<file path="config.mk">
export PLATFORM = ihp-sg13g2
export DESIGN_NAME = masked_keyadd_engine
export DESIGN_NICKNAME = d
export VERILOG_FILES = /design/src/rtl/masked_keyadd_pkg.sv /design/src/rtl/share_split.sv /design/src/rtl/masked_keyadd_engine.sv
export SDC_FILE = /design/constraint.sdc
export NUM_CORES = 2
export LEC_CHECK = 0
export BUFFER_PORTS_ARGS = -buffer_cell sg13g2_buf_2
export CORE_MARGIN = 25
export CORE_UTILIZATION = 55
export CTS_BUF_LIST = sg13g2_buf_16
export DETAILED_ROUTE_END_ITERATION = 8
export PLACE_DENSITY = 0.79
export SYNTH_ARGS = -nofsm -noshare
export SYNTH_HDL_FRONTEND = slang
export SYNTH_SLANG_ARGS = --single-unit
</file>
<file path="constraint.sdc">
create_clock -name clk -period 1.2 [get_ports clk]
set_input_delay 0.06 -clock clk [delete_from_list [all_inputs] [get_ports clk]]
set_output_delay 0.06 -clock clk [all_outputs]
set_load 0.02 [all_outputs]
</file>
<file path="src/rtl/masked_keyadd_pkg.sv">
// Shared definitions for the masked key-addition front-end: host order codes,
// controller state encoding and default parameter values.
// No ports; imported by masked_keyadd_engine and share_split.
package masked_keyadd_pkg;

  // Host order codes (2-bit command bus)
  localparam logic [1:0] ORD_KEY   = 2'b00;
  localparam logic [1:0] ORD_DATA  = 2'b01;
  localparam logic [1:0] ORD_RUN   = 2'b10;
  localparam logic [1:0] ORD_ABORT = 2'b11;

  // Default configuration
  localparam int DEF_WIDTH   = 128;
  localparam int DEF_NSHARES = 3;
  localparam int DEF_NROUNDS = 12;
  localparam int DEF_ROT     = 8;

  typedef enum logic [1:0] {
    IDLE = 2'd0,
    RUN  = 2'd1,
    DONE = 2'd2
  } state_e;

endpackage

</file>
<file path="src/rtl/share_split.sv">
// Combinational Boolean masking of one WIDTH-bit word into NSHARES shares.
// Ports: data_i (plain word), rnd_i (NSHARES-1 random words, part k in bits
// [k*WIDTH +: WIDTH]), shares_o (share 0 = data ^ all parts, share i = part i-1).
module share_split #(
  parameter int WIDTH   = 128,
  parameter int NSHARES = 3
) (
  input  logic [WIDTH-1:0]               data_i,
  input  logic [(NSHARES-1)*WIDTH-1:0]   rnd_i,
  output logic [NSHARES-1:0][WIDTH-1:0]  shares_o
);

  logic [WIDTH-1:0] acc;

  always_comb begin
    shares_o = '0;
    acc      = data_i;
    for (int i = 1; i < NSHARES; i++) begin
      shares_o[i] = rnd_i[(i-1)*WIDTH +: WIDTH];
      acc         = acc ^ rnd_i[(i-1)*WIDTH +: WIDTH];
    end
    shares_o[0] = acc;
  end

endmodule

</file>
<file path="src/rtl/masked_keyadd_engine.sv">
// Masked key-addition engine: key and data held as NSHARES Boolean shares,
// NROUNDS rounds of share-wise key addition with per-round key rotation, then
// recombination into data_out with a one-cycle done pulse.
// Ports: clk, reset (sync, active-low), order (00 key/01 data/10 run/11 abort),
// data_in, rnd (fresh randomness), data_out, busy, done, key_valid.
// Build option: define MASK_REFRESH_EN to re-randomise data shares every round;
// without it rnd is only consumed at loads (recombined result is identical).
module masked_keyadd_engine
  import masked_keyadd_pkg::*;
#(
  parameter int WIDTH   = DEF_WIDTH,
  parameter int NSHARES = DEF_NSHARES,
  parameter int NROUNDS = DEF_NROUNDS,
  parameter int ROT     = DEF_ROT
) (
  input  logic                           clk,
  input  logic                           reset,
  input  logic [1:0]                     order,
  input  logic [WIDTH-1:0]               data_in,
  input  logic [(NSHARES-1)*WIDTH-1:0]   rnd,
  output logic [WIDTH-1:0]               data_out,
  output logic                           busy,
  output logic                           done,
  output logic                           key_valid
);

  localparam int CW = $clog2(NROUNDS + 1);
  localparam int RS = ROT % WIDTH;
  localparam logic [CW-1:0] LAST_RND = CW'(NROUNDS - 1);

  typedef logic [NSHARES-1:0][WIDTH-1:0] shares_t;

  state_e           state_q, state_d;
  shares_t          key_sh_q, key_sh_d;   // key store, untouched by runs
  shares_t          wk_q, wk_d;           // working (rotating) key shares
  shares_t          dat_sh_q, dat_sh_d;
  logic [CW-1:0]    cnt_q, cnt_d;
  logic [WIDTH-1:0] data_out_q, data_out_d;
  logic             done_q, done_d;
  logic             key_valid_q, key_valid_d;
  logic             data_valid_q, data_valid_d;

  shares_t          split_sh;
  shares_t          rf;                   // per-round refresh masks
  logic [WIDTH-1:0] recomb;

  // One splitter serves both key and data loads: only one load per cycle.
  share_split #(
    .WIDTH   (WIDTH),
    .NSHARES (NSHARES)
  ) u_split (
    .data_i   (data_in),
    .rnd_i    (rnd),
    .shares_o (split_sh)
  );

  // Rotate through a doubled word so ROT==0 needs no special case.
  function automatic logic [WIDTH-1:0] rotl(input logic [WIDTH-1:0] x);
    logic [2*WIDTH-1:0] t;
    t = {x, x} << RS;
    return t[2*WIDTH-1 -: WIDTH];
  endfunction

  // Refresh masks XOR to zero across shares, so the secret is unchanged.
  always_comb begin
    rf = '0;
`ifdef MASK_REFRESH_EN
    for (int i = 1; i < NSHARES; i++) begin
      rf[i] = rnd[(i-1)*WIDTH +: WIDTH];
      rf[0] = rf[0] ^ rnd[(i-1)*WIDTH +: WIDTH];
    end
`endif
  end

  always_comb begin
    recomb = '0;
    for (int i = 0; i < NSHARES; i++) recomb = recomb ^ dat_sh_q[i];
  end

  always_comb begin
    state_d      = state_q;
    key_sh_d     = key_sh_q;
    wk_d         = wk_q;
    dat_sh_d     = dat_sh_q;
    cnt_d        = cnt_q;
    data_out_d   = data_out_q;
    done_d       = 1'b0;
    key_valid_d  = key_valid_q;
    data_valid_d = data_valid_q;

    case (state_q)
      IDLE: begin
        case (order)
          ORD_KEY: begin
            key_sh_d    = split_sh;
            key_valid_d = 1'b1;
          end
          ORD_DATA: begin
            dat_sh_d     = split_sh;
            data_valid_d = 1'b1;
          end
          ORD_RUN: begin
            if (key_valid_q && data_valid_q) begin
              wk_d    = key_sh_q;
              cnt_d   = '0;
              state_d = RUN;
            end
          end
          default: ;
        endcase
      end
      RUN: begin
        if (order == ORD_ABORT) begin
          dat_sh_d     = '0;
          wk_d         = '0;
          data_valid_d = 1'b0;
          cnt_d        = '0;
          state_d      = IDLE;
        end else begin
          for (int i = 0; i < NSHARES; i++) begin
            dat_sh_d[i] = dat_sh_q[i] ^ wk_q[i] ^ rf[i];
            wk_d[i]     = rotl(wk_q[i]);
          end
          cnt_d = cnt_q + CW'(1);
          if (cnt_q == LAST_RND) state_d = DONE;
        end
      end
      DONE: begin
        data_out_d   = recomb;
        done_d       = 1'b1;
        data_valid_d = 1'b0;
        state_d      = IDLE;
      end
      default: state_d = IDLE;
    endcase
  end

  always_ff @(posedge clk) begin
    if (!reset) begin
      state_q      <= IDLE;
      key_sh_q     <= '0;
      wk_q         <= '0;
      dat_sh_q     <= '0;
      cnt_q        <= '0;
      data_out_q   <= '0;
      done_q       <= 1'b0;
      key_valid_q  <= 1'b0;
      data_valid_q <= 1'b0;
    end else begin
      state_q      <= state_d;
      key_sh_q     <= key_sh_d;
      wk_q         <= wk_d;
      dat_sh_q     <= dat_sh_d;
      cnt_q        <= cnt_d;
      data_out_q   <= data_out_d;
      done_q       <= done_d;
      key_valid_q  <= key_valid_d;
      data_valid_q <= data_valid_d;
    end
  end

  assign busy      = (state_q == RUN);
  assign done      = done_q;
  assign data_out  = data_out_q;
  assign key_valid = key_valid_q;

endmodule

</file>
* Yosys cells after proc, flatten, opt, wreduce, memory -nomap -nowiden
Index checks and enable logic that the tools add are counted.
Storage, ports and cells: flip-flop bits (word level) 1289, bits of input ports 388, output and inout bits 131, word-level logic and storage cells 64
Cells by class: $add $sub $neg 1, equal/unequal tests 11, mux-type cells 20, bitwise gates (word level) 7, reduce and logical (&&, ||, !) cells 10
Operators by type and width (count):
- $mux W384 | 5
- $pmux W384 S2 | 2
- $xor A128 B128 Y128 | 7
- $mux W4 | 3
- $reduce_and A3 Y1 | 3
- $mux W2 | 4
- $pmux W4 S2 | 1
- $eq A2 B2 Y1 const B | 3
- $ne A2 B1 Y1 const B | 3
- $add A4 B1 Y4 const B | 1
- $eq A2 B1 Y1 const B | 2
- $eq A4 B4 Y1 const B | 1
- $logic_not A2 Y1 | 2
- $pmux W2 S2 | 1
- $reduce_and A2 Y1 | 2
- $mux W1 | 3
- $ne A3 B1 Y1 const B | 1
- $pmux W1 S3 | 1
- $reduce_bool A3 Y1 | 1
- $ne A2 B2 Y1 const B | 1
- $reduce_bool A2 Y1 | 1
- $logic_and A1 B1 Y1 | 1

* Logic depth before layout (Yosys ltp)
word-level depth 4, depth in mapped cells 11, mapped depth without buffers 5

* Cells and area by module
Synthesis repeated with hierarchy kept, for this count alone.
Unflattened totals: cell total of the unflattened synthesis 8968, area total of the unflattened synthesis 136953.3 um^2
Modules (own cells, without submodules):
- masked_keyadd_engine | times used 1, cells an instance 8456, area each 131379.5 um^2
- share_split | times used 1, cells an instance 512, area each 5573.8 um^2

* Worst setup path before layout
Ideal clock, no wire load.
path type reg2reg, start point reg state_q[1], end point reg cnt_q[3], setup time 138 ps, data arrival time 999 ps, data required time 1062 ps, setup slack 63 ps, cell stages (with the launch flop) 11, cells stage by stage dfrbpq_1 buf_8 nand2b_1 buf_8 inv_2 a21o_1 buf_8 buf_16 buf_8 buf_8 a221oi_1
On the way: cells in the longest elaborated chain, start to end 3
RTL lines:
- start, declared | line masked_keyadd_engine.sv:33 | state_e state_q, state_d;
- start signal, assigned | line masked_keyadd_engine.sv:150 | state_q <= state_d;
- $eq A2 B1 Y1 or $logic_not A2 Y1 (tied branches) | line masked_keyadd_engine.sv:91 | case (state_q)
- $reduce_bool A2 Y1 (no source line), or another cell as far along
- $reduce_and A3 Y1 (no source line)
- end signal, assigned | line masked_keyadd_engine.sv:154 | cnt_q <= cnt_d;
- end, declared | line masked_keyadd_engine.sv:37 | logic [CW-1:0] cnt_q, cnt_d;
Several ways; a longest one is shown, not always the timed one. A chain may end at the register's enable or synchronous reset.

* Worst setup path after layout
start point reg state_q[1], end point reg wk_q[154] (netlist bit)
On the way: cells in the longest elaborated chain, start to end 3
RTL lines:
- $eq A2 B1 Y1 or $logic_not A2 Y1 (tied branches) | line masked_keyadd_engine.sv:91
- $reduce_bool A2 Y1 (no source line), or another cell as far along
- $reduce_and A3 Y1 (no source line)
- end signal, assigned | line masked_keyadd_engine.sv:152 | wk_q <= wk_d;
- end, declared | line masked_keyadd_engine.sv:35 | shares_t wk_q, wk_d;
Several ways; a longest one is shown, not always the timed one.

==> impl_metrics.prom <==
# TYPE chip_impl_metric gauge
chip_impl_info{name="status",value="finished with violations"} 1
chip_impl_info{name="failing_checks",value="max-fanout violations, negative setup slack"} 1
chip_impl_metric{name="clock_period_minus_worst_slack",unit="ns"} 1.40
chip_impl_metric{name="cts.sinks",unit=""} 1289
chip_impl_metric{name="portBuffers",unit=""} 518
chip_impl_metric{name="power_report.internal_total",unit="mW"} 90.4
chip_impl_metric{name="synthesis.area_per_instance",unit="um^2"} 17.0
chip_impl_metric{name="seq_power_share",unit="%"} 55.4
chip_impl_metric{name="design.final.nets",unit=""} 10800
chip_impl_metric{name="ctsHtreeMaxLevel",unit=""} 5
chip_impl_metric{name="drv_fanout",unit=""} 1
chip_impl_metric{name="worst_ep_required_time",unit="ns"} 1.50
chip_impl_metric{name="first_global_vias",unit=""} 64700
chip_impl_metric{name="detail_route.wirelength.metal2",unit="um"} 176000
chip_impl_metric{name="power.density",unit="nW/um^2"} 651
chip_impl_metric{name="antenna_cells_inserted",unit=""} 0
chip_impl_metric{name="path_max_fanout",unit=""} 8
chip_impl_info{name="rsz0062_at_grt",value="yes"} 1
chip_impl_metric{name="worst_ir_drop_vdd",unit="mV"} 16.9
chip_impl_metric{name="first_pass_iters",unit=""} 5
chip_impl_metric{name="timing.critical_path.slowest_cell_delay",unit="ns"} 0.20
chip_impl_metric{name="die_area",unit="um^2"} 274000
chip_impl_metric{name="layout.cell_area.non_filler",unit="um^2"} 170000
chip_impl_info{name="clock_tree_from_tritoncts",value="built"} 1
chip_impl_metric{name="cts_inserted_buffers",unit=""} 211
chip_impl_info{name="cts_root_buffer",value="sg13g2_buf_16"} 1
chip_impl_metric{name="via_per_inst",unit=""} 6.86
chip_impl_metric{name="placement.cell_area",unit="um^2"} 145000
chip_impl_metric{name="avgRoutedWirePerCell",unit="um"} 37.5
chip_impl_metric{name="cell_area_after_synthesis",unit="um^2"} 123000
chip_impl_metric{name="achievable-frequency",unit="GHz"} 0.713
chip_impl_metric{name="detailedRoute.firstIterationViolations",unit=""} 7400
chip_impl_metric{name="core_region_area",unit="um^2"} 222000
chip_impl_metric{name="layout_setup_ws",unit="ns"} -0.202
chip_impl_metric{name="die_x",unit="um"} 524
chip_impl_metric{name="drive_gt1_share",unit="%"} 17.0
chip_impl_metric{name="clk_latency",unit="ns"} 0.43
chip_impl_metric{name="clockBufferDepth",unit=""} 4
chip_impl_metric{name="grt_max_degree",unit=""} 17
chip_impl_metric{name="boundaryPins",unit=""} 519
chip_impl_metric{name="timing_max_transition_violations_final",unit=""} 0
chip_impl_info{name="setup.worst_path.start_class",value="flop"} 1
chip_impl_metric{name="route.metal3.wl",unit="um"} 165000
chip_impl_metric{name="detailroute.wirelength.metal4",unit="um"} 46600
chip_impl_metric{name="dp_cells",unit=""} 9664
chip_impl_info{name="path_delay_family",value="buffers and inverters"} 1
chip_impl_metric{name="switching_fraction_of_total_power",unit="%"} 18.3
chip_impl_metric{name="global_route_wire_length_before_repair",unit="um"} 525000
chip_impl_metric{name="critical_path_buf_inv_count",unit=""} 7
chip_impl_metric{name="grt_antenna_before_repair",unit=""} 1
chip_impl_metric{name="finalWirelength",unit="um"} 389000
chip_impl_metric{name="net-switching-power",unit="mW"} 20.2
chip_impl_metric{name="slew-limit-headroom",unit="%"} 85.7
chip_impl_info{name="worst_setup_path_end_kind",value="flop"} 1
chip_impl_metric{name="postRouteAntennaNets",unit=""} 0
chip_impl_metric{name="final-setup-viol-count",unit=""} 1055
chip_impl_metric{name="total_power_after_layout",unit="mW"} 111
chip_impl_metric{name="layout-area-overhead-vs-synth",unit="%"} 37.6
chip_impl_metric{name="drc_errors",unit=""} 0
chip_impl_metric{name="cp.arrival",unit="ns"} 1.70
chip_impl_info{name="timing.hold.worst.class",value="in2reg"} 1
chip_impl_metric{name="ys.warnings.count",unit=""} 1
chip_impl_metric{name="number_of_cells_produced_by_synthesis",unit=""} 7271
chip_impl_metric{name="remaining_global_route_overflow",unit=""} 0
chip_impl_metric{name="ys_seq_area_share",unit="%"} 51.2
chip_impl_info{name="yosys_most_used_dff",value="sg13g2_dfrbpq_1"} 1
chip_impl_metric{name="share_comb_of_total_power",unit="%"} 8.4
chip_impl_metric{name="static-leakage-power",unit="nW"} 5070
chip_impl_metric{name="die_h",unit="um"} 524
chip_impl_metric{name="clkTransAtPathRegs",unit="ns"} 0.03
chip_impl_metric{name="final_hold_viol_count",unit=""} 0
chip_impl_metric{name="detailroute.via_count",unit=""} 71100
chip_impl_metric{name="initial_utilization",unit="%"} 55.7
chip_impl_metric{name="final.setup_skew",unit="ns"} 0.0171
chip_impl_metric{name="finish.cell_count_without_fillers",unit=""} 10400
chip_impl_metric{name="yosysUniqueCellTypes",unit=""} 32
chip_impl_info{name="worst_path_max_delay_cell",value="sg13g2_dfrbpq_2"} 1
chip_impl_metric{name="grt.total_usage",unit="%"} 16.5
chip_impl_metric{name="final_min_period_over_clock_period",unit="%"} 117
chip_impl_metric{name="finalWeightedCongestion",unit=""} 0.537
chip_impl_metric{name="hpwlAfterDp",unit="um"} 265000
chip_impl_metric{name="taps",unit=""} 0
chip_impl_info{name="crit_path_cell_trace",value="nand2b_2 > buf_8 > inv_8 > a21o_2 > buf_8 > buf_8 > buf_16 > buf_16 > buf_16 > o21ai_1 > a21oi_1"} 1
chip_impl_info{name="worstSetupPathType",value="reg2reg"} 1
chip_impl_metric{name="worst_pin_slew",unit="ns"} 0.359
chip_impl_metric{name="synth-seq-cells",unit=""} 1289
chip_impl_metric{name="fp-row-count",unit=""} 124
chip_impl_metric{name="pwr-share-clk",unit="%"} 36.2
chip_impl_metric{name="maxCapViolCount",unit=""} 0
chip_impl_metric{name="finish.utilization",unit="%"} 76.6
[synth_stat cells (2+ instances only)]
cell type / number / area share [%]
sg13g2_xor2_1: 76 / 0.89
sg13g2_o21ai_1: 1105 / 8.1
sg13g2_nand2_1: 672 / 4.0
sg13g2_buf_4: 198 / 2.3
sg13g2_buf_16: 8 / 0.29
sg13g2_and2_1: 259 / 1.9
sg13g2_nor2b_2: 2 / 0.021
sg13g2_inv_1: 132 / 0.58
sg13g2_inv_2: 2 / 0.012
sg13g2_nor3_1: 257 / 1.9
sg13g2_dfrbpq_1: 1289 / 51
sg13g2_nor3_2: 3 / 0.040
sg13g2_and3_1: 3 / 0.031
sg13g2_nand2b_1: 79 / 0.58
sg13g2_xnor2_1: 436 / 5.1
sg13g2_nand3_1: 279 / 2.1
sg13g2_buf_2: 239 / 1.8
sg13g2_a22oi_1: 821 / 7.2
sg13g2_nand3b_1: 75 / 0.77
sg13g2_nor2b_1: 311 / 2.3
sg13g2_nor2_1: 4 / 0.024
sg13g2_buf_8: 141 / 2.7
sg13g2_a21oi_1: 701 / 5.2
sg13g2_buf_1: 171 / 1.0
[per-stage QoR]
step,setup TNS [ns],hold slack [ns],setup WS (ns)
floorplan,0,0.166,0.0629
global placement,-55.52,0.258,-0.153
detailed placement,-226.86,0.263,-0.943
CTS,-49.15,0.000667,-0.159
global route,-175.74,0.0402,-0.296
finish,-88.60,0.112,-0.202
[state kept, by name (all words and copies together) (netlist names)]
register      flops
key_valid         1
wk_q            384
data_out        128
done              1
data_valid_q      1
key_sh_q        384
state_q           2
dat_sh_q        384
cnt_q             4
[cells by family after synthesis]
family	after synthesis	share of synthesized area, %
buffers and inverters	891	8.68
AOI/OAI and AO/OA	2629	20.5
and+or+nand+nor	1949	13.6
DFF	1289	51.2
xor gates and xnor gates	512	6.02
other	1	0.00588
[path summary, 6_finish.rpt]
| kind | start | end | slack, ns | cells past startpoint |
|---|---|---|---|---|
| worst min-delay path | data_in[75] | key_sh_q[75] | 0.11 | 5 |
| worst max-delay path | state_q[1] | wk_q[154] | -0.20 | 11 |
| worst max register to register | state_q[1] | wk_q[154] | -0.20 | 11 |
| worst min register to register | key_sh_q[53] | key_sh_q[53] | 0.29 | 2 |
[power groups by stage]
stage	Clock (mW)	Combinational, mW	Sequential (mW)
final	40.0	9.34	61.3
after global routing	41.2	9.86	61.4
after CTS	39.3	8.38	61.2
after detailed placement	0	7.36	61.7
after global placement	0	7.16	61.6
after floorplan	0	4.32	61.2
[repair_timing]
action                                  4_1_cts  5_1_grt
gates resized for setup                     319      473
hold buffers                                353        0
endpoints found under the hold margin       725        0
endpoints found under the setup margin     1074     1221
pin swaps                                    94      199
setup buffers                                26      125
gates cloned                                  0        0
[metal layers]
layer,global-route usage (%),vias to the layer above,part of all wire [%]
Metal5,0,-,0.36
Metal4,1.99,156,12
Metal3,26.0,5924,42
Metal2,39.4,33500,45
Metal1,-,31600,-
[worst register-to-register path, delay by kind of cell, from the launching register on]
kind                   cells  stage delay [ns]
AND/OR/NAND/NOR            1             0.12
flip-flops                 1             0.20
buffers and inverters      7             0.54
AO/OA/AOI/OAI              3             0.42
[placed cells by master (no fill, tap or decap), types with 25 or more instances in the layout]
cell                  Yosys  final
sg13g2_a21oi_1          701    676
sg13g2_a21oi_2            0     25
sg13g2_a22oi_1          821    821
sg13g2_and2_1           259    259
sg13g2_buf_1            171    545
sg13g2_buf_16             8    439
sg13g2_buf_2            239    757
sg13g2_buf_4            198    122
sg13g2_buf_8            141    349
sg13g2_dfrbpq_1        1289   1287
sg13g2_dlygate4sd3_1      0    353
sg13g2_inv_1            132    130
sg13g2_nand2_1          672    670
sg13g2_nand2b_1          79     77
sg13g2_nand3_1          279    279
sg13g2_nand3b_1          75     75
sg13g2_nor2b_1          311    311
sg13g2_nor3_1           257    210
sg13g2_nor3_2             3     50
sg13g2_o21ai_1         1105   1105
sg13g2_tiehi              1   1289
sg13g2_xnor2_1          436    436
sg13g2_xor2_1            76     76
[layout make-up]
cell class / instances / area, um^2
clock buffers: 214 / 9710
fillers: 7641 / 51800
inverters: 134 / 760
repair buffers: 2351 / 36800
clock inverters: 1 / 5.44
multi-input cells: 5090 / 50100
tie cells: 1289 / 9360
flip-flops and latches: 1289 / 63200
No activity file was read; power rests on OpenSTA's default activity.
